**src/rtl/tl_pkg.sv**
```systemverilog
`default_nettype none
// ============================================================================
//  Module   : tl_pkg
//  Purpose  : Shared constants and types for the traffic-light blocks.
//             DIV_1HZ : clk1 cycles per one-second tick
//             GREEN_S : seconds from half-cycle start to end of green
//             CYCLE_S : seconds in one half-cycle (green + yellow)
//             bcd_t   : one BCD digit, also used by the 7-segment driver
//  Revision : 1.0  initial release
// ============================================================================
package tl_pkg;

  localparam int DIV_1HZ = 50_000_000;
  localparam int GREEN_S = 25;
  localparam int CYCLE_S = 30;

  typedef logic [3:0] bcd_t;

endpackage
`default_nettype wire

```
**src/rtl/bin2bcd_2dig.sv**
```systemverilog
`default_nettype none
// ============================================================================
//  Module   : bin2bcd_2dig
//  Purpose  : Combinational 7-bit binary (0..99) to two BCD digits.
//  Ports    : bin   in  7  binary value, 0..99
//             tens  out 4  BCD tens digit
//             ones  out 4  BCD ones digit
//  Revision : 1.0  initial release
// ============================================================================
module bin2bcd_2dig
  import tl_pkg::*;
(
  input  logic [6:0] bin,
  output bcd_t       tens,
  output bcd_t       ones
);

  // Inputs never exceed 99, so the quotient and remainder both fit in 4 bits.
  always_comb begin
    tens = 4'(bin / 7'd10);
    ones = 4'(bin % 7'd10);
  end

endmodule
`default_nettype wire

```
**src/rtl/phase_timer.sv**
```systemverilog
`default_nettype none
// ============================================================================
//  Module   : phase_timer
//  Purpose  : One-second time base plus repeating half-cycle phase timer.
//             Emits one-cycle pulses at end of green (timeout25) and end of
//             yellow / half-cycle wrap (timeout30), and a BCD countdown of
//             seconds remaining in the current phase.
//  Ports    : clk1      in  1  system clock
//             rst       in  1  synchronous, active-low reset
//             run       in  1  count enable; low freezes all counters
//             timeout25 out 1  one-cycle pulse, end of green phase
//             timeout30 out 1  one-cycle pulse, end of yellow phase
//             rem_tens  out 4  BCD tens of seconds remaining in phase
//             rem_ones  out 4  BCD ones of seconds remaining in phase
//  Revision : 1.0  initial release
// ============================================================================
module phase_timer
  import tl_pkg::*;
#(
  parameter int DIV     = tl_pkg::DIV_1HZ,
  parameter int GREEN_S = tl_pkg::GREEN_S,
  parameter int CYCLE_S = tl_pkg::CYCLE_S
) (
  input  logic clk1,
  input  logic rst,
  input  logic run,
  output logic timeout25,
  output logic timeout30,
  output bcd_t rem_tens,
  output bcd_t rem_ones
);

  // Parameter legality, checked at elaboration.
  if (DIV < 1) begin : g_bad_div
    $error("phase_timer: DIV must be >= 1");
  end
  if (GREEN_S < 1) begin : g_bad_green
    $error("phase_timer: GREEN_S must be >= 1");
  end
  if ((CYCLE_S <= GREEN_S) || (CYCLE_S > 99)) begin : g_bad_cycle
    $error("phase_timer: need GREEN_S < CYCLE_S <= 99");
  end

  localparam int DIV_W = (DIV > 1) ? $clog2(DIV) : 1;

  localparam logic [DIV_W-1:0] c_div_last   = DIV_W'(DIV - 1);
  localparam logic [6:0]       c_green      = 7'(GREEN_S);
  localparam logic [6:0]       c_cycle      = 7'(CYCLE_S);
  localparam logic [6:0]       c_green_last = 7'(GREEN_S - 1);
  localparam logic [6:0]       c_cycle_last = 7'(CYCLE_S - 1);

  logic [DIV_W-1:0] r_div_cnt;
  logic [6:0]       r_sec;
  logic             r_t25;
  logic             r_t30;
  bcd_t             r_rem_tens;
  bcd_t             r_rem_ones;

  logic             w_sec_tick;
  logic [6:0]       w_sec_next;
  logic [6:0]       w_rem_next;
  bcd_t             w_tens_next;
  bcd_t             w_ones_next;

  always_comb begin
    w_sec_tick = run && (r_div_cnt == c_div_last);

    w_sec_next = r_sec;
    if (w_sec_tick) begin
      w_sec_next = (r_sec == c_cycle_last) ? 7'd0 : r_sec + 7'd1;
    end

    // Digits follow the value sec is about to take, so display and counter
    // change on the same edge.
    w_rem_next = (w_sec_next < c_green) ? (c_green - w_sec_next)
                                        : (c_cycle - w_sec_next);
  end

  bin2bcd_2dig u_bcd (
    .bin  (w_rem_next),
    .tens (w_tens_next),
    .ones (w_ones_next)
  );

  always_ff @(posedge clk1) begin
    if (!rst) begin
      r_div_cnt  <= '0;
      r_sec      <= 7'd0;
      r_t25      <= 1'b0;
      r_t30      <= 1'b0;
      r_rem_tens <= 4'(GREEN_S / 10);
      r_rem_ones <= 4'(GREEN_S % 10);
    end else begin
      if (run) begin
        r_div_cnt <= (r_div_cnt == c_div_last) ? '0 : r_div_cnt + 1'b1;
      end
      r_sec      <= w_sec_next;
      // Gating by sec_tick also forces both pulses low while run is low.
      r_t25      <= w_sec_tick && (r_sec == c_green_last);
      r_t30      <= w_sec_tick && (r_sec == c_cycle_last);
      r_rem_tens <= w_tens_next;
      r_rem_ones <= w_ones_next;
    end
  end

  assign timeout25 = r_t25;
  assign timeout30 = r_t30;
  assign rem_tens  = r_rem_tens;
  assign rem_ones  = r_rem_ones;

endmodule
`default_nettype wire

```
**config.mk**
```make
export PLATFORM = asap7
export DESIGN_NAME = phase_timer
export DESIGN_NICKNAME = d
export VERILOG_FILES = /design/src/rtl/tl_pkg.sv /design/src/rtl/bin2bcd_2dig.sv /design/src/rtl/phase_timer.sv
export SDC_FILE = /design/constraint.sdc
export NUM_CORES = 1
export LEC_CHECK = 0
export ABC_AREA = 1
export BUFFER_PORTS_ARGS = -buffer_cell BUFx2_ASAP7_75t_R
export CORE_MARGIN = 1.5
export CORE_UTILIZATION = 30
export CORNER = WC
export CTS_BUF_LIST = BUFx4_ASAP7_75t_R BUFx8_ASAP7_75t_R BUFx16f_ASAP7_75t_R
export DETAILED_ROUTE_END_ITERATION = 6
export PLACE_DENSITY = 0.47
export SYNTH_ARGS = -nofsm -noshare
export SYNTH_HDL_FRONTEND = slang
export SYNTH_HIERARCHICAL = 1
export SYNTH_MINIMUM_KEEP_SIZE = 0
export SYNTH_SLANG_ARGS = --single-unit
export TNS_END_PERCENT = 30
```
**constraint.sdc**
```tcl
# times in ps, capacitances in fF
create_clock -name clk1 -period 2110 [get_ports clk1]
set_input_delay 316.5 -clock clk1 [delete_from_list [all_inputs] [get_ports clk1]]
set_output_delay 316.5 -clock clk1 [all_outputs]
set_load 1 [all_outputs]
```
**asap7_excerpts/config.mk**
```make
# Some lines of asap7/config.mk
# A value set with ?= is a default, which the design's own settings replace.
export DONT_USE_CELLS          = *x1p*_ASAP7* *xp*_ASAP7*
export DONT_USE_CELLS          += SDF* ICG*
export PLACE_DENSITY ?= 0.60
export MIN_ROUTING_LAYER       ?= M2
export MIN_CLK_ROUTING_LAYER   ?= M4
export MAX_ROUTING_LAYER       ?= M7
```
**asap7_excerpts/tech.lef**
```lef
# Some lines of asap7/lef/asap7_tech_1x_201209.lef
LAYER M2
  TYPE ROUTING ;
  DIRECTION HORIZONTAL ;
  WIDTH 0.018 ;
  PITCH 0.045 0.036 ;
END M2
LAYER M3
  TYPE ROUTING ;
  DIRECTION VERTICAL ;
  PITCH 0.036 ;
  WIDTH 0.018 ;
END M3
LAYER M4
  TYPE ROUTING ;
  DIRECTION HORIZONTAL ;
  PITCH 0.048 ;
  WIDTH 0.024 ;
END M4
LAYER M5
  TYPE ROUTING ;
  DIRECTION VERTICAL ;
  PITCH 0.048 ;
  WIDTH 0.024 ;
END M5
LAYER M6
  TYPE ROUTING ;
  DIRECTION HORIZONTAL ;
  PITCH 0.064 ;
  WIDTH 0.032 ;
END M6
LAYER M7
  TYPE ROUTING ;
  DIRECTION VERTICAL ;
  PITCH 0.064 ;
  WIDTH 0.032 ;
  TYPE ROUTING ;
  DIRECTION VERTICAL ;
END M7
# Some lines of asap7/lef/asap7sc7p5t_28_R_1x_220121a.lef
SITE asap7sc7p5t
  CLASS CORE ;
  SIZE 0.054 BY 0.270 ;
END asap7sc7p5t
```
**asap7_excerpts/setRC.tcl**
```tcl
# Some lines of asap7/setRC.tcl
# Resistance in kohm and capacitance in fF, per um of wire. Final timing uses extracted values instead.
set_layer_rc -layer M2 -resistance 4.62311E-02 -capacitance 1.84542E-01
set_layer_rc -layer M3 -resistance 3.63251E-02 -capacitance 1.53955E-01
set_layer_rc -layer M4 -resistance 2.03083E-02 -capacitance 1.89434E-01
set_layer_rc -layer M5 -resistance 1.93005E-02 -capacitance 1.71593E-01
set_layer_rc -layer M6 -resistance 1.18619E-02 -capacitance 1.76146E-01
set_layer_rc -layer M7 -resistance 1.25311E-02 -capacitance 1.47030E-01
set_wire_rc -signal -resistance 3.23151E-02 -capacitance 1.73323E-01
set_wire_rc -clock -resistance 5.13971E-02 -capacitance 1.44549E-01
```
**asap7_excerpts/cells.lib**
```liberty
/* Parts of the Liberty data used for synthesis and timing (excerpt, values as in the source). It
   holds, for a selection of cell families, the type with the most total area after synthesis (run
   1). It also covers part of the worst setup path after layout (run 1). Some of that path's arcs
   have their delay table, in full. Of an arc's conditions, only those that set its delay on the
   path are kept. Further tables are examples, with their first few index points only. Units and
   nominal conditions, the same in each file, are given once. Everything else is left out. */
/* asap7/lib/NLDM/asap7sc7p5t_AO_RVT_SS_nldm_211120.lib.gz */
library (asap7sc7p5t_AO_RVT_SS_nldm_211120) {
  delay_model : table_lookup;
  capacitive_load_unit (1,ff);
  leakage_power_unit : "1pW";
  time_unit : "1ps";
  voltage_unit : "1V";
  input_threshold_pct_fall : 50;
  input_threshold_pct_rise : 50;
  nom_temperature : 100;
  nom_voltage : 0.63;
  output_threshold_pct_fall : 50;
  output_threshold_pct_rise : 50;
  slew_lower_threshold_pct_fall : 10;
  slew_lower_threshold_pct_rise : 10;
  slew_upper_threshold_pct_fall : 90;
  slew_upper_threshold_pct_rise : 90;
  operating_conditions (PVT_0P63V_100C) {
    process : 1;
    temperature : 100;
    voltage : 0.63;
  }
  lu_table_template (delay_template_7x7_x1) {
    variable_1 : input_net_transition;
    variable_2 : total_output_net_capacitance;
  }
  cell (AOI21x1_ASAP7_75t_R) {
    area : 0.11664;
    leakage_power () {
      value : 1808.77;
    }
    pin (Y) {
      direction : output;
      function : "(!A1 * !B) + (!A2 * !B)";
      timing () {
        related_pin : "B";
        timing_sense : negative_unate;
        timing_type : combinational;
        when : "(A1 * !A2)";
        cell_fall (delay_template_7x7_x1) {
          index_1 ("5, 10, 20, 40, 80, 160, 320");
          index_2 ("0.36, 0.72, 1.44, 2.88, 5.76, 11.52, 23.04");
          values ( \
            "7.54271, 8.94355, 11.7421, 17.096, 27.7262, 48.7609, 90.5385", \
            "9.34375, 10.7954, 13.5252, 18.9195, 29.5741, 50.6164, 92.3416", \
            "12.3471, 14.2213, 17.3243, 22.6154, 33.2502, 54.3644, 96.0555", \
            "16.5252, 19.1656, 23.3249, 30.1635, 41.1507, 62.0488, 103.577", \
            "22.3744, 25.931, 31.9735, 41.4654, 55.6346, 77.4629, 118.696", \
            "30.7902, 35.6054, 43.9406, 56.9606, 76.8699, 106.009, 150.045", \
            "42.9402, 49.5255, 60.7004, 78.4038, 106.171, 147.247, 206.729" \
          );
        }
      }
    }
    pin (A1) {
      direction : input;
      capacitance : 1.02945;
      rise_capacitance : 1.02081;
      fall_capacitance : 1.02945;
    }
    pin (A2) {
      direction : input;
      capacitance : 0.885352;
      rise_capacitance : 0.885352;
      fall_capacitance : 0.883103;
    }
    pin (B) {
      direction : input;
      capacitance : 1.06635;
      rise_capacitance : 1.06635;
      fall_capacitance : 1.06424;
    }
  }
}
/* asap7/lib/NLDM/asap7sc7p5t_OA_RVT_SS_nldm_211120.lib.gz */
library (asap7sc7p5t_OA_RVT_SS_nldm_211120) {
  cell (OAI21x1_ASAP7_75t_R) {
    area : 0.11664;
    leakage_power () {
      value : 1909.21;
    }
    pin (Y) {
      direction : output;
      function : "(!A1 * !A2) + (!B)";
    }
    pin (A1) {
      direction : input;
      capacitance : 1.02824;
      rise_capacitance : 1.02824;
      fall_capacitance : 1.01848;
    }
    pin (A2) {
      direction : input;
      capacitance : 0.874367;
      rise_capacitance : 0.874367;
      fall_capacitance : 0.872499;
    }
    pin (B) {
      direction : input;
      capacitance : 1.16756;
      rise_capacitance : 1.16664;
      fall_capacitance : 1.16756;
    }
  }
}
/* asap7/lib/NLDM/asap7sc7p5t_SEQ_RVT_SS_nldm_220123.lib */
library (asap7sc7p5t_SEQ_RVT_SS_nldm_220123) {
  power_lut_template (passive_power_template_7x1) {
    variable_1 : input_transition_time;
  }
  cell (DFFHQNx1_ASAP7_75t_R) {
    area : 0.2916;
    leakage_power () {
      value : 3148.24;
    }
    pin (QN) {
      direction : output;
      function : "IQN";
    }
    pin (CLK) {
      direction : input;
      capacitance : 0.446638;
      rise_capacitance : 0.446567;
      fall_capacitance : 0.446638;
      internal_power () {
        when : "(!D * !QN)";
        fall_power (passive_power_template_7x1) {
          index_1 ("5, 10, 20");
          values ( \
            "0.451302, 0.449199, 0.445102" \
          );
        }
      }
    }
    pin (D) {
      direction : input;
      capacitance : 0.524726;
      rise_capacitance : 0.524726;
      fall_capacitance : 0.518657;
    }
    ff (IQN,IQNN) {
      clocked_on : "CLK";
      next_state : "!D";
    }
  }
}
/* asap7/lib/NLDM/asap7sc7p5t_SIMPLE_RVT_SS_nldm_211120.lib.gz */
library (asap7sc7p5t_SIMPLE_RVT_SS_nldm_211120) {
  lu_table_template (delay_template_7x7_x1) {
    variable_1 : input_net_transition;
    variable_2 : total_output_net_capacitance;
  }
  cell (NAND2x1_ASAP7_75t_R) {
    area : 0.08748;
    leakage_power () {
      value : 1019.9;
    }
    pin (Y) {
      direction : output;
      function : "(!A) + (!B)";
    }
    pin (A) {
      direction : input;
      capacitance : 0.924899;
      rise_capacitance : 0.924899;
      fall_capacitance : 0.89242;
    }
    pin (B) {
      direction : input;
      capacitance : 0.924444;
      rise_capacitance : 0.924352;
      fall_capacitance : 0.924444;
    }
  }
  cell (NOR2x1_ASAP7_75t_R) {
    area : 0.08748;
    leakage_power () {
      value : 1352.53;
    }
    pin (Y) {
      direction : output;
      function : "(!A * !B)";
    }
    pin (A) {
      direction : input;
      capacitance : 0.940205;
      rise_capacitance : 0.913092;
      fall_capacitance : 0.940205;
    }
    pin (B) {
      direction : input;
      capacitance : 0.955654;
      rise_capacitance : 0.955654;
      fall_capacitance : 0.953931;
    }
  }
  cell (NOR2x2_ASAP7_75t_R) {
    area : 0.1458;
    pin (Y) {
      direction : output;
      function : "(!A * !B)";
      timing () {
        related_pin : "B";
        timing_sense : negative_unate;
        timing_type : combinational;
        cell_fall (delay_template_7x7_x1) {
          index_1 ("5, 10, 20, 40, 80, 160, 320");
          index_2 ("1.44, 2.88, 5.76, 11.52, 23.04, 46.08, 92.16");
          values ( \
            "10.3059, 13.9895, 21.1008, 35.1225, 63.0514, 118.84, 230.519", \
            "12.0117, 15.7406, 22.9417, 36.9486, 64.8714, 120.69, 232.24", \
            "15.6109, 19.4243, 26.5561, 40.7421, 68.6444, 124.404, 235.833", \
            "20.764, 25.9905, 34.0992, 48.1849, 76.2921, 132.044, 243.336", \
            "28.0662, 35.3628, 46.5631, 63.4651, 91.5749, 147.092, 258.34", \
            "38.5984, 48.7032, 64.3616, 87.7314, 122.444, 178.716, 288.761", \
            "54.1154, 67.5355, 89.3344, 121.215, 169.709, 239.811, 352.845" \
          );
        }
      }
    }
    pin (A) {
      direction : input;
      capacitance : 1.81013;
      rise_capacitance : 1.75854;
      fall_capacitance : 1.81013;
    }
    pin (B) {
      direction : input;
      capacitance : 1.92722;
      rise_capacitance : 1.92722;
      fall_capacitance : 1.9247;
    }
  }
}
```
; ---- Cells and area after synthesis (run 1), for the excerpt's cell types
[synth_cells_by_type]
columns = lib_cell, count, total_area_um2
row1 = DFFHQNx1, 43, 12.539
row2 = NOR2x1, 63, 5.511
row3 = NAND2x1, 53, 4.636
row4 = AOI21x1, 25, 2.916
row5 = OAI21x1, 25, 2.916
row6 = NOR2x2, 7, 1.021
row7 = other types (26), 205, 19.537
row8 = total, 421, 49.076

; ---- Worst setup path after layout (run 1), arc by arc
; With extracted wires. A load is pins plus wire; the timer also models wire resistance, so a delay can differ from the table's value at that load.
[layout_launch]
kind = input to register
input_arrival_ps = 316.5
[layout_arcs]
columns = lib_cell, pins, edges, input_wire_delay_ps, in_slew_ps, fanout, output_load_fF, arc_delay_ps
row1 = BUFx2, A -> Y, fall -> fall, 0.0, 0.1, 9, 7.72, 42.4
row2 = AND2x4, A -> Y, fall -> fall, 2.2, 48.9, 1, 1.77, 42.0
row3 = NAND2x2, A -> Y, fall -> rise, 0.1, 14.2, 2, 3.00, 23.2
row4 = NOR2x2, B -> Y, rise -> fall, 0.2, 31.6, 1, 1.96, 20.2
row5 = NAND2x2, B -> Y, fall -> rise, 0.1, 26.6, 7, 8.49, 43.0
row6 = NOR2x1, B -> Y, rise -> fall, 0.6, 73.5, 4, 4.33, 52.5
row7 = NAND2x1, B -> Y, fall -> rise, 0.4, 70.5, 1, 1.24, 34.7
row8 = OAI21x1, B -> Y, rise -> fall, 0.1, 38.8, 4, 5.86, 45.3
row9 = OAI21x1, B -> Y, fall -> rise, 0.8, 65.9, 1, 1.27, 24.7
row10 = AOI21x1, B -> Y, rise -> fall, 0.2, 32.9, 6, 6.70, 41.5
row11 = NAND2x1, B -> Y, fall -> rise, 0.4, 74.3, 1, 1.21, 35.2
row12 = OAI21x1, B -> Y, rise -> fall, 0.1, 39.4, 5, 6.05, 46.1
row13 = INVx3, A -> Y, fall -> rise, 1.1, 76.6, 5, 4.99, 36.4
row14 = AND4x2, B -> Y, rise -> rise, 0.3, 46.0, 1, 1.06, 57.6
row15 = INVx1, A -> Y, rise -> fall, 0.1, 23.3, 1, 1.77, 19.9
row16 = NAND2x2, A -> Y, fall -> rise, 0.1, 23.3, 2, 2.45, 24.6
row17 = INVx2, A -> Y, rise -> fall, 0.3, 29.2, 2, 2.31, 17.6
row18 = AOI21x1, A1 -> Y, fall -> rise, 0.1, 18.7, 3, 2.65, 30.4
row19 = XOR2x2, A -> Y, rise -> fall, 0.1, 52.8, 5, 4.79, 60.8
row20 = OAI21x1, A2 -> Y, fall -> rise, 0.3, 37.2, 2, 2.97, 37.6
row21 = NAND2x2, B -> Y, rise -> fall, 0.2, 65.0, 2, 1.65, 21.8
row22 = AOI21x1, A1 -> Y, fall -> rise, 0.1, 24.3, 1, 0.56, 17.6
row23 = OR2x2, A -> Y, rise -> rise, 0.0, 30.1, 1, 0.56, 32.4
[layout_path_end]
arrival_time_ps = 1132.0
t_required_ps = 2171.0
slack_ps = 1039.1

==> impl_results.html, run 1 <==
<table>
<tr><th>Metric</th><th>Value</th></tr>
<tr><th colspan="2">Clock tree</th></tr>
<tr><td>TritonCTS clock tree</td><td>built</td></tr>
<tr><td>Clock slew at reported path FFs</td><td>40 ps</td></tr>
<tr><td>Clock tree sinks</td><td>43</td></tr>
<tr><td>CTS root buffer</td><td>BUFx4_ASAP7_75t_R</td></tr>
<tr><td>Clock network latency to the later pin of the worst-skew pair</td><td>84 ps</td></tr>
<tr><td>Number of hold buffers added after cts</td><td>0</td></tr>
<tr><td>Num CTS Buffers</td><td>5</td></tr>
<tr><td>Post-CTS repair timing setup buffer count</td><td>0</td></tr>
<tr><td>Clock buffer depth</td><td>2</td></tr>
<tr><td>H-tree depth reported by CTS</td><td>2</td></tr>
<tr><td>Number of resized instances in the post-cts repair step</td><td>0</td></tr>
<tr><th colspan="2">Global routing</th></tr>
<tr><td>Total grt overflow</td><td>0</td></tr>
<tr><td>Global-route wire length before repair</td><td>1.35 mm</td></tr>
<tr><td>Pin count of the biggest net entering global routing</td><td>19</td></tr>
<tr><td>Via count of the first global-routing pass</td><td>2,859</td></tr>
<tr><td>Total Routing Usage GR</td><td>4.20%</td></tr>
<tr><th colspan="2">Synth</th></tr>
<tr><td>Biggest area contributors in the synthesized netlist</td><td>DFFHQNx1_ASAP7_75t_R (26%), NOR2x1_ASAP7_75t_R (11%), NAND2x1_ASAP7_75t_R (9.4%), AOI21x1_ASAP7_75t_R (5.9%), OAI21x1_ASAP7_75t_R (5.9%)</td></tr>
<tr><td>Post-synthesis instance area</td><td>49.1 um2</td></tr>
<tr><td>Area share of fa/ha/maj cells after synthesis</td><td>0%</td></tr>
<tr><td>Gate count after technology mapping</td><td>421</td></tr>
<tr><td>Synthesized net count</td><td>424</td></tr>
<tr><td>Portion of the post-synthesis area used by sequential elements</td><td>25.5%</td></tr>
<tr><td>Main combinational cell family by area after synthesis</td><td>simple AND/OR/NAND/NOR gates</td></tr>
<tr><td>Post-synthesis share of cell area spent on and, or, nand and nor gates</td><td>43.3%</td></tr>
<tr><td>Number of warnings printed during yosys synthesis</td><td>33</td></tr>
<tr><td>XOR/XNOR share of the synthesized area</td><td>4.25%</td></tr>
<tr><td>Compound-gate portion of the synthesized area</td><td>18.2%</td></tr>
<tr><td>Register bit total from synthesis</td><td>43</td></tr>
<tr><td>Largest area contributor in the synthesized netlist</td><td>DFFHQNx1_ASAP7_75t_R</td></tr>
<tr><td>Post-Syn Area per Cell</td><td>0.117 um2</td></tr>
<tr><td>Distinct cell type count after synthesis</td><td>32</td></tr>
<tr><td>Synth top area share</td><td>25.5%</td></tr>
<tr><th colspan="2">Power and ir drop</th></tr>
<tr><td>Max rail drop VDD</td><td>260 uV</td></tr>
<tr><td>Logic gate share of total power</td><td>5.1%</td></tr>
<tr><td>Total power density per cell area</td><td>644 nW/um2</td></tr>
<tr><td>Leakage dissipation</td><td>654 nW</td></tr>
<tr><td>Proportion of power drawn by the clock network</td><td>38.5%</td></tr>
<tr><td>Sequential share of power</td><td>56.4%</td></tr>
<tr><td>Cell internal power dissipation</td><td>0.0000259 W</td></tr>
<tr><td>Switching fraction of total power</td><td>21.6%</td></tr>
<tr><td>Switching component of the power</td><td>0.00000732 W</td></tr>
<tr><th colspan="2">STA</th></tr>
<tr><td>Final max-slew violation count</td><td>0</td></tr>
<tr><td>Worst Hold Margin</td><td>91.7 ps</td></tr>
<tr><td>Setup violations, final</td><td>0</td></tr>
<tr><td>Setup skew after layout</td><td>7.04 ps</td></tr>
<tr><td>Fin crit share</td><td>50.8%</td></tr>
<tr><td>Transition time of the tightest slew-check pin</td><td>135 ps</td></tr>
<tr><td>Setup repair after global routing missed its margin</td><td>no</td></tr>
<tr><td>Slew HR</td><td>57.8%</td></tr>
<tr><td>Post-layout minimum cycle time</td><td>1071 ps</td></tr>
<tr><td>Highest attainable clock frequency</td><td>0.934 GHz</td></tr>
<tr><td>Final Hold Vio Count</td><td>0</td></tr>
<tr><td>Final sum of negative setup slack</td><td>0 ps</td></tr>
<tr><th colspan="2">Place</th></tr>
<tr><td>Final HPWL DP</td><td>674 um</td></tr>
<tr><td>Cell count after placement</td><td>515</td></tr>
<tr><td>Port Buf Inserts</td><td>12</td></tr>
<tr><td>Post-detailed-placement cell area</td><td>51.7 um2</td></tr>
<tr><td>Final RePlAce weighted congestion</td><td>0.514</td></tr>
<tr><th colspan="2">Critical path</th></tr>
<tr><td>Top delay family on crit path</td><td>simple AND/OR/NAND/NOR gates</td></tr>
<tr><td>Arrival time worst endpoint</td><td>1132 ps</td></tr>
<tr><td>Crit. End Element</td><td>flip-flop</td></tr>
<tr><td>Worst setup path class</td><td>input port to flip-flop</td></tr>
<tr><td>Crit path required time</td><td>2171 ps</td></tr>
<tr><td>Buffers plus inverters on the worst setup path</td><td>4</td></tr>
<tr><td>Critical Path Max Stage Delay</td><td>61 ps</td></tr>
<tr><td>Largest driver fanout on the critical path</td><td>9</td></tr>
<tr><td>Critical Path Start Type</td><td>input port</td></tr>
<tr><td>Crit-path slowest cell</td><td>XOR2x2_ASAP7_75t_R</td></tr>
<tr><td>Crit-path cells</td><td>BUFx2, AND2x4, NAND2x2, NOR2x2, NAND2x2, NOR2x1, NAND2x1, OAI21x1, OAI21x1, AOI21x1, NAND2x1, OAI21x1, INVx3, AND4x2, INVx1, NAND2x2, INVx2, AOI21x1, XOR2x2, OAI21x1, NAND2x2, AOI21x1, OR2x2</td></tr>
<tr><th colspan="2">Floorplanning</th></tr>
<tr><td>Die area</td><td>249 um2</td></tr>
<tr><td>Starting density of the core</td><td>31.0%</td></tr>
<tr><td>Core Region</td><td>158 um2</td></tr>
<tr><td>Std-Cell Rows</td><td>46</td></tr>
<tr><td>Chip Height</td><td>15.8 um</td></tr>
<tr><td>Count of boundary I/O pins</td><td>13</td></tr>
<tr><td>Die width</td><td>15.8 um</td></tr>
<tr><th colspan="2">Status</th></tr>
<tr><td>Result of the run</td><td>finished clean</td></tr>
<tr><th colspan="2">Routing</th></tr>
<tr><td>Iteration-0 DRC Markers</td><td>55</td></tr>
<tr><td>Residual antenna-violating net count after detailed routing</td><td>0</td></tr>
<tr><td>Via/cell ratio</td><td>5.91</td></tr>
<tr><td>Count of TritonRoute iterations in the first routing pass</td><td>3</td></tr>
<tr><td>Detailed-route DRC error count</td><td>0</td></tr>
<tr><td>Routed len/inst</td><td>1.57 um</td></tr>
<tr><td>Aggregate routed wire length</td><td>819 um</td></tr>
<tr><td>Total via count after detailed routing</td><td>3,092</td></tr>
<tr><th colspan="2">Job</th></tr>
<tr><td>Max_cap viols</td><td>0</td></tr>
<tr><th colspan="2">Cells and area</th></tr>
<tr><td>Fraction of layout instances using a drive strength above 1</td><td>23.7%</td></tr>
<tr><td>Syn-to-layout area delta</td><td>7.28%</td></tr>
<tr><td>Non-filler instance count after layout</td><td>523</td></tr>
<tr><td>Final-layout fill cell count</td><td>769</td></tr>
<tr><td>Most frequent cells in the layout</td><td>NOR2x1_ASAP7_75t_R (63), INVx1_ASAP7_75t_R (59), NAND2x1_ASAP7_75t_R (53), DFFHQNx1_ASAP7_75t_R (43)</td></tr>
<tr><td>Number of nets in the layout</td><td>433</td></tr>
<tr><td>Area of all placed cells without fillers</td><td>52.6 um2</td></tr>
<tr><td>Most common cell after layout, fill and taps aside</td><td>NOR2x1_ASAP7_75t_R</td></tr>
<tr><td>Antenna cells</td><td>0</td></tr>
<tr><td>Utilization of the core after routing</td><td>33.3%</td></tr>
<tr><th colspan="2">Worst hold path</th></tr>
<tr><td>Kind of path behind the tightest hold check</td><td>flip-flop to flip-flop</td></tr>
</table>
worst paths after layout:
path,slack [ps],cells after the start,from,endpoint
min,92,1,r_div_cnt[19],r_div_cnt[19]
min reg2reg,92,1,r_div_cnt[19],r_div_cnt[19]
max reg2reg,1159,22,r_div_cnt[17],rem_ones[3]
max,1039,23,run,rem_ones[2]
flip-flops by register name (all words and copies together), names as in the netlist:
register,count
r_div_cnt,26
timeout30,1
rem_ones,4
rem_tens,4
timeout25,1
r_sec,7
worst register-to-register path: cells and delay by family, from the launching register on:
kind | cells | stage delay [ps]
buf+inv | 3 | 84
simple gates | 12 | 429
compound gates | 5 | 159
flops | 1 | 118
xor+xnor | 2 | 140
layer usage:
| metal | global-route usage, % | wire (um) | vias to the layer above | part of all wire (%) |
|---|---|---|---|---|
| M7 | 0 | 0 | - | 0 |
| M6 | 0 | 0 | 0 | 0 |
| M5 | 1.02 | 13 | 0 | 1.6 |
| M4 | 1.19 | 36 | 7 | 4.4 |
| M3 | 7.70 | 376 | 88 | 46 |
| M2 | 10.5 | 393 | 1659 | 48 |
| M1 | - | - | 1338 | - |
power by group through the flow:
| stage | Combinational, W | Sequential [W] | Clock [W] |
|---|---|---|---|
| floorplan | 0.00000161 | 0.0000199 | 0 |
| global placement | 0.00000173 | 0.0000199 | 0 |
| detailed placement | 0.00000174 | 0.0000199 | 0 |
| CTS | 0.00000174 | 0.0000191 | 0.0000134 |
| global route | 0.00000180 | 0.0000191 | 0.0000140 |
| finish | 0.00000172 | 0.0000191 | 0.0000131 |
logic make-up after synthesis:
kind of cell | count (synthesis)
AOI/OAI and AO/OA | 76
and+or+nand+nor | 209
buffers and inverters | 80
xor gates and xnor gates | 13
DFF | 43
per-stage QoR:
| stage | setup WS, ps | total power (W) |
|---|---|---|
| 6_report | 1039 | 0.0000339 |
| 5_1_grt | 1002 | 0.0000349 |
| 4_1_cts | 1038 | 0.0000343 |
| 3_5_place_dp | 945 | 0.0000217 |
| 3_3_place_gp | 944 | 0.0000217 |
| 2_1_floorplan | 1039 | 0.0000215 |
synthesized netlist by cell type, drive strengths merged:
master  count
OR3         3
OA211       2
OAI21      25
AND3       23
XNOR2       3
DFFHQN     43
NOR3       10
AOI211      6
BUF        11
OA21        7
NAND3       9
OR2         5
AND2       23
NAND2      62
AO31        1
AND4        1
AND5        3
XOR2       10
AOI21      25
INV        69
AO21       10
NOR2       70
cell type report:
type	instances	area [um2]	area share [%]
clock inverters	1	0.0583	0.111
clock buffers	7	0.933	1.77
repair buffers	13	0.948	1.80
multi-input cells	298	32.3	61.3
flip-flops and latches	43	12.5	23.8
inverters	69	3.24	6.15
well taps	92	2.68	5.10
Power figures use the tool's default switching activity.
==> run 2: changes to the inputs <==
clock period = 1050 ps   (was 2110 ps; I/O delays follow)
==> run 2 against run 1 <==
Clock-buffer cell count decreased by 2; first-iteration DRC count increased by 20%; sequential power increased by 100%; final cell count unchanged; power increased by 85%; die area unchanged; cell area decreased by 0.47%; utilization decreased by 0.16 points; largest power group unchanged; clock power increased by 63%; largest cell class unchanged; setup slack got worse by 940 ps; critical path type is now flip-flop to flip-flop; register-to-register slack got worse by 1100 ps; via count decreased by 0.36%.
==> impl_results.html, run 2 (same netlist as run 1, synthesis figures left out) <==
<table>
<tr><th>Metric</th><th>Value</th></tr>
<tr><th colspan="2">Status</th></tr>
<tr><td>Result of the run</td><td>finished clean</td></tr>
<tr><th colspan="2">Worst hold path</th></tr>
<tr><td>Kind of path behind the tightest hold check</td><td>flip-flop to flip-flop</td></tr>
<tr><th colspan="2">Clock tree</th></tr>
<tr><td>TritonCTS clock tree</td><td>built</td></tr>
<tr><td>Number of resized instances in the post-cts repair step</td><td>0</td></tr>
<tr><td>H-tree depth reported by CTS</td><td>2</td></tr>
<tr><td>Number of hold buffers added after cts</td><td>0</td></tr>
<tr><td>Clock slew at reported path FFs</td><td>43 ps</td></tr>
<tr><td>CTS root buffer</td><td>BUFx4_ASAP7_75t_R</td></tr>
<tr><td>Post-CTS repair timing setup buffer count</td><td>0</td></tr>
<tr><td>Num CTS Buffers</td><td>5</td></tr>
<tr><td>Clock buffer depth</td><td>2</td></tr>
<tr><td>Clock tree sinks</td><td>43</td></tr>
<tr><td>Clock network latency to the later pin of the worst-skew pair</td><td>86 ps</td></tr>
<tr><th colspan="2">Routing</th></tr>
<tr><td>Routed len/inst</td><td>1.57 um</td></tr>
<tr><td>Count of TritonRoute iterations in the first routing pass</td><td>3</td></tr>
<tr><td>Total via count after detailed routing</td><td>3,081</td></tr>
<tr><td>Iteration-0 DRC Markers</td><td>66</td></tr>
<tr><td>Residual antenna-violating net count after detailed routing</td><td>0</td></tr>
<tr><td>Aggregate routed wire length</td><td>819 um</td></tr>
<tr><td>Via/cell ratio</td><td>5.89</td></tr>
<tr><td>Detailed-route DRC error count</td><td>0</td></tr>
<tr><th colspan="2">STA</th></tr>
<tr><td>Fin crit share</td><td>90.2%</td></tr>
<tr><td>Final sum of negative setup slack</td><td>0 ps</td></tr>
<tr><td>Slew HR</td><td>57.2%</td></tr>
<tr><td>Post-layout minimum cycle time</td><td>948 ps</td></tr>
<tr><td>Setup violations, final</td><td>0</td></tr>
<tr><td>Highest attainable clock frequency</td><td>1.06 GHz</td></tr>
<tr><td>Setup skew after layout</td><td>7.80 ps</td></tr>
<tr><td>Final Hold Vio Count</td><td>0</td></tr>
<tr><td>Transition time of the tightest slew-check pin</td><td>137 ps</td></tr>
<tr><td>Final max-slew violation count</td><td>0</td></tr>
<tr><td>Setup repair after global routing missed its margin</td><td>no</td></tr>
<tr><th colspan="2">Place</th></tr>
<tr><td>Final RePlAce weighted congestion</td><td>0.514</td></tr>
<tr><td>Port Buf Inserts</td><td>12</td></tr>
<tr><td>Final HPWL DP</td><td>672 um</td></tr>
<tr><th colspan="2">Critical path</th></tr>
<tr><td>Cell with the most instances on the worst path</td><td>OAI21x1_ASAP7_75t_R</td></tr>
<tr><td>Crit path required time</td><td>1114 ps</td></tr>
<tr><td>Critical Path Max Stage Delay</td><td>118 ps</td></tr>
<tr><td>Instance count on the critical path</td><td>22</td></tr>
<tr><td>Buffers plus inverters on the worst setup path</td><td>4</td></tr>
<tr><td>Crit-path slowest cell</td><td>DFFHQNx1_ASAP7_75t_R</td></tr>
<tr><td>Largest driver fanout on the critical path</td><td>9</td></tr>
<tr><td>Destination of the worst register-to-register timing path</td><td>rem_ones[2]</td></tr>
<tr><td>Worst setup path class</td><td>flip-flop to flip-flop</td></tr>
<tr><td>Arrival time worst endpoint</td><td>1012 ps</td></tr>
<tr><td>Crit path from</td><td>r_div_cnt[17]</td></tr>
<tr><td>Top delay family on crit path</td><td>simple AND/OR/NAND/NOR gates</td></tr>
<tr><td>Termination of the worst setup path</td><td>rem_ones[2]</td></tr>
<tr><td>Crit. End Element</td><td>flip-flop</td></tr>
<tr><td>Register-to-Register Setup Slack</td><td>102 ps</td></tr>
<tr><td>Crit-path cells</td><td>INVx2, NAND2x1, NOR2x1, NAND3x2, NOR2x1, NAND2x1, OAI21x1, OAI21x1, AOI21x1, NAND2x1, OAI21x1, INVx3, AND4x2, INVx1, NAND2x2, INVx2, AOI21x1, XOR2x2, OAI21x1, NAND2x2, AOI21x1, OR2x2</td></tr>
<tr><td>FF-to-FF Start</td><td>r_div_cnt[17]</td></tr>
<tr><td>Worst reg-to-reg path cell count</td><td>22</td></tr>
<tr><td>Critical Path Start Type</td><td>flip-flop</td></tr>
<tr><th colspan="2">Floorplanning</th></tr>
<tr><td>Chip Height</td><td>15.8 um</td></tr>
<tr><td>Die width</td><td>15.8 um</td></tr>
<tr><td>Core Region</td><td>158 um2</td></tr>
<tr><td>Starting density of the core</td><td>31.0%</td></tr>
<tr><td>Count of boundary I/O pins</td><td>13</td></tr>
<tr><td>Std-Cell Rows</td><td>46</td></tr>
<tr><td>Die area</td><td>249 um2</td></tr>
<tr><th colspan="2">Cells and area</th></tr>
<tr><td>Syn-to-layout area delta</td><td>6.77%</td></tr>
<tr><td>Most common cell after layout, fill and taps aside</td><td>NOR2x1_ASAP7_75t_R</td></tr>
<tr><td>Most flops, register</td><td>r_div_cnt</td></tr>
<tr><td>Final-layout fill cell count</td><td>765</td></tr>
<tr><td>Most frequent cells in the layout</td><td>NOR2x1_ASAP7_75t_R (63), INVx1_ASAP7_75t_R (59), NAND2x1_ASAP7_75t_R (53), DFFHQNx1_ASAP7_75t_R (43)</td></tr>
<tr><td>Utilization of the core after routing</td><td>33.1%</td></tr>
<tr><td>Number of flip-flops in the largest register</td><td>26</td></tr>
<tr><td>Leading registers by flop count</td><td>r_div_cnt: 26 flops, r_sec: 7 flops</td></tr>
<tr><td>Antenna cells</td><td>0</td></tr>
<tr><td>Fraction of layout instances using a drive strength above 1</td><td>23.7%</td></tr>
<tr><td>Number of nets in the layout</td><td>433</td></tr>
<tr><th colspan="2">Power and ir drop</th></tr>
<tr><td>Total power density per cell area</td><td>1200 nW/um2</td></tr>
<tr><td>Max rail drop VDD</td><td>441 uV</td></tr>
<tr><td>Leakage dissipation</td><td>648 nW</td></tr>
<tr><td>Sum of internal, switching and leakage power</td><td>0.0000626 W</td></tr>
<tr><th colspan="2">Global routing</th></tr>
<tr><td>Via count of the first global-routing pass</td><td>2,946</td></tr>
<tr><td>Total grt overflow</td><td>0</td></tr>
<tr><td>Total Routing Usage GR</td><td>4.28%</td></tr>
<tr><td>Pin count of the biggest net entering global routing</td><td>19</td></tr>
<tr><td>Global-route wire length before repair</td><td>1.40 mm</td></tr>
<tr><th colspan="2">Job</th></tr>
<tr><td>Max_cap viols</td><td>0</td></tr>
</table>
-- run 2: cell types whose count changed in the layout (fill, tap and decap cells not counted), sizes merged --
| cell | previous run | this run |
|---|---|---|
| BUF | 20 | 18 |
| INV | 70 | 72 |
-- run 2: metrics by stage --
stage	instances	cell area (um2)	hold slack, ps	setup WS [ps]
6_report	523	52.4	92.4	102
5_1_grt	523	52.4	95.7	48.5
4_1_cts	523	52.4	92.4	95.5
3_5_place_dp	515	51.7	92.5	42.7
3_3_place_gp	515	51.7	92.5	42.8
2_1_floorplan	421	49.1	87.8	138
-- run 2: layout make-up --
type                            count  area [um2]  share of cell area, %
Timing Repair Buffer               13       0.948                   1.81
Clock buffer                        5       0.510                  0.974
Tap cell                           92        2.68                   5.12
Multi-Input combinational cell    298        32.3                   61.5
Sequential cell                    43        12.5                   23.9
Inverter                           69        3.24                   6.18
Clock inverter                      3       0.233                  0.445
-- run 2: how the worst min path moves through the flow --
stage                       start             to  slack (ps)  cells after the start
global route        r_div_cnt[19]  r_div_cnt[19]          96                      1
floorplan           r_div_cnt[19]  r_div_cnt[19]          88                      1
finish              r_div_cnt[19]  r_div_cnt[19]          92                      1
global placement    r_div_cnt[19]  r_div_cnt[19]          92                      1
detailed placement  r_div_cnt[19]  r_div_cnt[19]          93                      1
CTS                 r_div_cnt[19]  r_div_cnt[19]          92                      1
-- run 2: power breakdown --
| group | total (W) | leakage [nW] | internal [W] | switching [W] |
|---|---|---|---|---|
| Combinational | 0.00000293 | 525 | 0.000000798 | 0.00000161 |
| Clock | 0.0000214 | 11.8 | 0.00000778 | 0.0000136 |
| Sequential | 0.0000383 | 111 | 0.0000380 | 0.000000145 |
| Total | 0.0000626 | 648 | 0.0000466 | 0.0000154 |
-- run 2: routing by layer --
| metal | part of all wire, % | vias to the layer above | routed length (um) | GRT usage, % |
|---|---|---|---|---|
| M6 | 0 | 0 | 0 | 0 |
| M4 | 3.9 | 12 | 32 | 1.16 |
| M7 | 0 | - | 0 | 0 |
| M1 | - | 1338 | - | - |
| M2 | 48 | 1668 | 393 | 10.8 |
| M3 | 46 | 63 | 380 | 7.95 |
| M5 | 1.6 | 0 | 13 | 0.967 |
==> run 3: changes to the inputs <==
ABC_AREA = 0   (was 1)
SLEW_MARGIN = 20   (was unset)
==> run 3 against run 2 <==
Clock power about the same; largest cell class unchanged; register-to-register slack better by 7 ps; critical endpoint unchanged; first-iteration DRC count up 12%; synthesized cell count down 22%; clock-buffer cell count unchanged.
==> impl_results.html, run 3 <==
<table>
<tr><th>Metric</th><th>Value</th></tr>
<tr><th colspan="2">Synth</th></tr>
<tr><td>Distinct cell type count after synthesis</td><td>39</td></tr>
<tr><td>Post-Syn Area per Cell</td><td>0.123 um2</td></tr>
<tr><td>Largest area contributor in the synthesized netlist</td><td>DFFHQNx1_ASAP7_75t_R</td></tr>
<tr><td>Leading post-synthesis cells by instance count</td><td>DFFHQNx1_ASAP7_75t_R (43), AND2x2_ASAP7_75t_R (34), AND3x1_ASAP7_75t_R (30)</td></tr>
<tr><td>Number of warnings printed during yosys synthesis</td><td>33</td></tr>
<tr><td>Share of flip-flops with an asynchronous set or reset after synthesis</td><td>0%</td></tr>
<tr><td>Post-synthesis instance area</td><td>40.6 um2</td></tr>
<tr><td>Count leader, synth</td><td>DFFHQNx1_ASAP7_75t_R</td></tr>
<tr><td>Biggest area contributors in the synthesized netlist</td><td>DFFHQNx1_ASAP7_75t_R (31%), AND2x2_ASAP7_75t_R (7.3%), AND3x1_ASAP7_75t_R (6.5%), OR2x2_ASAP7_75t_R (5.6%), XOR2x2_ASAP7_75t_R (5.1%)</td></tr>
<tr><td>Commonest register cell after synthesis</td><td>DFFHQNx1_ASAP7_75t_R</td></tr>
<tr><td>Synthesized net count</td><td>333</td></tr>
<tr><td>Register bit total from synthesis</td><td>43</td></tr>
<tr><td>Gate count after technology mapping</td><td>330</td></tr>
<tr><td>Portion of the post-synthesis area used by sequential elements</td><td>30.9%</td></tr>
<tr><td>Synth top area share</td><td>30.9%</td></tr>
<tr><th colspan="2">Routing</th></tr>
<tr><td>Detailed-route DRC error count</td><td>0</td></tr>
<tr><td>Routed length on M2</td><td>321 um</td></tr>
<tr><td>Via/cell ratio</td><td>6.37</td></tr>
<tr><td>M3 WL</td><td>318 um</td></tr>
<tr><td>Detailed-routed wire length on M4</td><td>46 um</td></tr>
<tr><td>Aggregate routed wire length</td><td>700 um</td></tr>
<tr><td>Total via count after detailed routing</td><td>2,667</td></tr>
<tr><td>Count of TritonRoute iterations in the first routing pass</td><td>2</td></tr>
<tr><td>Iteration-0 DRC Markers</td><td>74</td></tr>
<tr><td>Routed len/inst</td><td>1.67 um</td></tr>
<tr><td>Residual antenna-violating net count after detailed routing</td><td>0</td></tr>
<tr><th colspan="2">Global routing</th></tr>
<tr><td>Total Routing Usage GR</td><td>4.10%</td></tr>
<tr><td>Total grt overflow</td><td>0</td></tr>
<tr><td>Via count of the first global-routing pass</td><td>2,382</td></tr>
<tr><td>Pin count of the biggest net entering global routing</td><td>29</td></tr>
<tr><td>Global-route wire length before repair</td><td>1.15 mm</td></tr>
<tr><th colspan="2">Power and ir drop</th></tr>
<tr><td>Switching component of the power</td><td>0.0000143 W</td></tr>
<tr><td>Leakage dissipation</td><td>613 nW</td></tr>
<tr><td>Max rail drop VDD</td><td>599 uV</td></tr>
<tr><td>Logic gate share of total power</td><td>2.7%</td></tr>
<tr><td>Switching fraction of total power</td><td>23.5%</td></tr>
<tr><td>Cell internal power dissipation</td><td>0.0000462 W</td></tr>
<tr><td>Sum of internal, switching and leakage power</td><td>0.0000611 W</td></tr>
<tr><td>Sequential share of power</td><td>62.7%</td></tr>
<tr><td>Total power density per cell area</td><td>1420 nW/um2</td></tr>
<tr><td>Proportion of power drawn by the clock network</td><td>34.6%</td></tr>
<tr><th colspan="2">Job</th></tr>
<tr><td>Max_cap viols</td><td>0</td></tr>
<tr><th colspan="2">STA</th></tr>
<tr><td>Post-layout minimum cycle time</td><td>941 ps</td></tr>
<tr><td>Highest attainable clock frequency</td><td>1.06 GHz</td></tr>
<tr><td>Fin crit share</td><td>89.6%</td></tr>
<tr><td>Final Hold Vio Count</td><td>0</td></tr>
<tr><td>Setup repair after global routing missed its margin</td><td>no</td></tr>
<tr><td>Final max-slew violation count</td><td>0</td></tr>
<tr><td>Transition time of the tightest slew-check pin</td><td>159 ps</td></tr>
<tr><td>Slew HR</td><td>50.2%</td></tr>
<tr><td>Setup violations, final</td><td>0</td></tr>
<tr><td>Setup skew after layout</td><td>6.00 ps</td></tr>
<tr><td>Final sum of negative setup slack</td><td>0 ps</td></tr>
<tr><th colspan="2">Critical path</th></tr>
<tr><td>Largest driver fanout on the critical path</td><td>14</td></tr>
<tr><td>Crit-path cells</td><td>OR4x1, OR4x1, OR5x1, OA21x2, OR3x2, OA211x2, AO22x1, AO221x1, INVx1, AND3x1, AND3x1, AO221x1, AO22x2, OR2x2</td></tr>
<tr><td>Crit path from</td><td>r_div_cnt[14]</td></tr>
<tr><td>Destination of the worst register-to-register timing path</td><td>rem_ones[2]</td></tr>
<tr><td>Top delay family on crit path</td><td>simple AND/OR/NAND/NOR gates</td></tr>
<tr><td>Termination of the worst setup path</td><td>rem_ones[2]</td></tr>
<tr><td>Worst setup path class</td><td>flip-flop to flip-flop</td></tr>
<tr><td>Worst reg-to-reg path cell count</td><td>14</td></tr>
<tr><td>Critical Path Max Stage Delay</td><td>101 ps</td></tr>
<tr><td>Arrival time worst endpoint</td><td>1006 ps</td></tr>
<tr><td>Buffers plus inverters on the worst setup path</td><td>1</td></tr>
<tr><td>Crit path required time</td><td>1116 ps</td></tr>
<tr><td>Crit-path slowest cell</td><td>DFFHQNx1_ASAP7_75t_R</td></tr>
<tr><td>FF-to-FF Start</td><td>r_div_cnt[14]</td></tr>
<tr><td>Instance count on the critical path</td><td>14</td></tr>
<tr><td>Critical Path Start Type</td><td>flip-flop</td></tr>
<tr><td>Register-to-Register Setup Slack</td><td>109 ps</td></tr>
<tr><td>Crit. End Element</td><td>flip-flop</td></tr>
<tr><th colspan="2">Clock tree</th></tr>
<tr><td>Post-CTS repair timing setup buffer count</td><td>0</td></tr>
<tr><td>Clock tree sinks</td><td>43</td></tr>
<tr><td>Clock slew at reported path FFs</td><td>41 ps</td></tr>
<tr><td>Clock network latency to the later pin of the worst-skew pair</td><td>86 ps</td></tr>
<tr><td>CTS root buffer</td><td>BUFx4_ASAP7_75t_R</td></tr>
<tr><td>Num CTS Buffers</td><td>5</td></tr>
<tr><td>Number of resized instances in the post-cts repair step</td><td>0</td></tr>
<tr><td>H-tree depth reported by CTS</td><td>2</td></tr>
<tr><td>Clock buffer depth</td><td>2</td></tr>
<tr><td>Number of hold buffers added after cts</td><td>0</td></tr>
<tr><td>TritonCTS clock tree</td><td>built</td></tr>
<tr><th colspan="2">Cells and area</th></tr>
<tr><td>Utilization of the core after routing</td><td>32.8%</td></tr>
<tr><td>Non-filler instance count after layout</td><td>419</td></tr>
<tr><td>Area of all placed cells without fillers</td><td>43.2 um2</td></tr>
<tr><td>Most common cell after layout, fill and taps aside</td><td>DFFHQNx1_ASAP7_75t_R</td></tr>
<tr><td>Fraction of layout instances using a drive strength above 1</td><td>39.1%</td></tr>
<tr><td>Antenna cells</td><td>0</td></tr>
<tr><td>Number of flip-flops in the largest register</td><td>26</td></tr>
<tr><td>Most flops, register</td><td>r_div_cnt</td></tr>
<tr><td>Leading registers by flop count</td><td>r_div_cnt: 26 flops, r_sec: 7 flops</td></tr>
<tr><td>Syn-to-layout area delta</td><td>6.36%</td></tr>
<tr><td>Most frequent cells in the layout</td><td>DFFHQNx1_ASAP7_75t_R (43), AND2x2_ASAP7_75t_R (34), AND3x1_ASAP7_75t_R (30), INVx1_ASAP7_75t_R (26), OR2x2_ASAP7_75t_R (26)</td></tr>
<tr><td>Number of nets in the layout</td><td>337</td></tr>
<tr><th colspan="2">Floorplanning</th></tr>
<tr><td>Std-Cell Rows</td><td>42</td></tr>
<tr><td>Core Region</td><td>132 um2</td></tr>
<tr><td>Starting density of the core</td><td>30.8%</td></tr>
<tr><td>Chip Height</td><td>14.6 um</td></tr>
<tr><td>Die area</td><td>214 um2</td></tr>
<tr><td>Count of boundary I/O pins</td><td>13</td></tr>
<tr><td>Die width</td><td>14.6 um</td></tr>
<tr><th colspan="2">Status</th></tr>
<tr><td>Result of the run</td><td>finished clean</td></tr>
<tr><th colspan="2">Place</th></tr>
<tr><td>Port Buf Inserts</td><td>12</td></tr>
<tr><td>Cell count after placement</td><td>411</td></tr>
<tr><td>Final RePlAce weighted congestion</td><td>0.542</td></tr>
<tr><td>Final HPWL DP</td><td>523 um</td></tr>
<tr><td>Post-detailed-placement cell area</td><td>42.4 um2</td></tr>
<tr><th colspan="2">Worst hold path</th></tr>
<tr><td>Kind of path behind the tightest hold check</td><td>flip-flop to flip-flop</td></tr>
</table>
==> run 3: changes by cell type after synthesis, moves of 8 or more <==
cell and change:
INVx1_ASAP7_75t_R -33, OR2x2_ASAP7_75t_R +21, NOR3x1_ASAP7_75t_R -8, AND2x2_ASAP7_75t_R +13, NOR2x1_ASAP7_75t_R -50, OR4x1_ASAP7_75t_R +12, AOI21x1_ASAP7_75t_R -24, NAND2x1_ASAP7_75t_R -35
OAI21x1_ASAP7_75t_R -19, OR3x1_ASAP7_75t_R +15, NAND2x2_ASAP7_75t_R -9
==> run 3: worst min-delay path: stages, from the launching register on <==
cell,delay [ps]
DFFHQNx1_ASAP7_75t_R,87
NAND2x1_ASAP7_75t_R,17
AND3x1_ASAP7_75t_R,24
==> run 3: cell families after synthesis <==
| kind of cell | share of synthesized area, % |
|---|---|
| xor gates and xnor gates | 9.55 |
| AOI/OAI and AO/OA | 14.6 |
| buffers and inverters | 7.00 |
| DFF | 30.9 |
| adders and majority gates | 0.969 |
| and+or+nand+nor | 37.0 |
==> run 3: stage by stage <==
step	hold slack, ps	worst slack, ps
4_1_cts	103	112
3_5_place_dp	102	89.4
2_1_floorplan	97.7	193
3_3_place_gp	103	93.4
5_1_grt	108	81.3
6_report	103	109
==> run 3: power groups by stage <==
| stage | clock network (W) | registers (W) | logic, W |
|---|---|---|---|
| detailed placement | 0 | 0.0000400 | 0.00000169 |
| CTS | 0.0000221 | 0.0000384 | 0.00000169 |
| finish | 0.0000211 | 0.0000384 | 0.00000165 |
| floorplan | 0 | 0.0000400 | 0.00000156 |
| global route | 0.0000232 | 0.0000383 | 0.00000176 |
| global placement | 0 | 0.0000400 | 0.00000170 |
==> run 3: how the worst min path moves through the flow <==
| stage | start | endpoint | slack [ps] | cells after the start |
|---|---|---|---|---|
| CTS | r_div_cnt[6] | r_div_cnt[6] | 103 | 2 |
| floorplan | r_div_cnt[4] | r_div_cnt[4] | 98 | 2 |
| finish | r_div_cnt[6] | r_div_cnt[6] | 103 | 2 |
| global route | r_div_cnt[4] | r_div_cnt[4] | 108 | 2 |
| detailed placement | r_div_cnt[13] | r_div_cnt[13] | 102 | 2 |
| global placement | r_div_cnt[13] | r_div_cnt[13] | 103 | 2 |
==> run 3: cell type report <==
cell class | count | area [um2]
clock inverters | 3 | 0.233
clock buffers | 5 | 0.510
well taps | 84 | 2.45
inverters | 28 | 1.28
flip-flops and latches | 43 | 12.5
fillers | 627 | 88.5
multi-input cells | 243 | 25.2
repair buffers | 13 | 0.948
==> run 3: per-layer routing <==
layer  vias to the layer above  GRT usage, %  share of wire (%)
M7                           -             0                  0
M6                           0             0                  0
M5                           0          1.17                1.9
M4                           9          1.52                6.6
M3                         104          7.47                 45
M2                        1416          9.92                 46
M1                        1138             -                  -
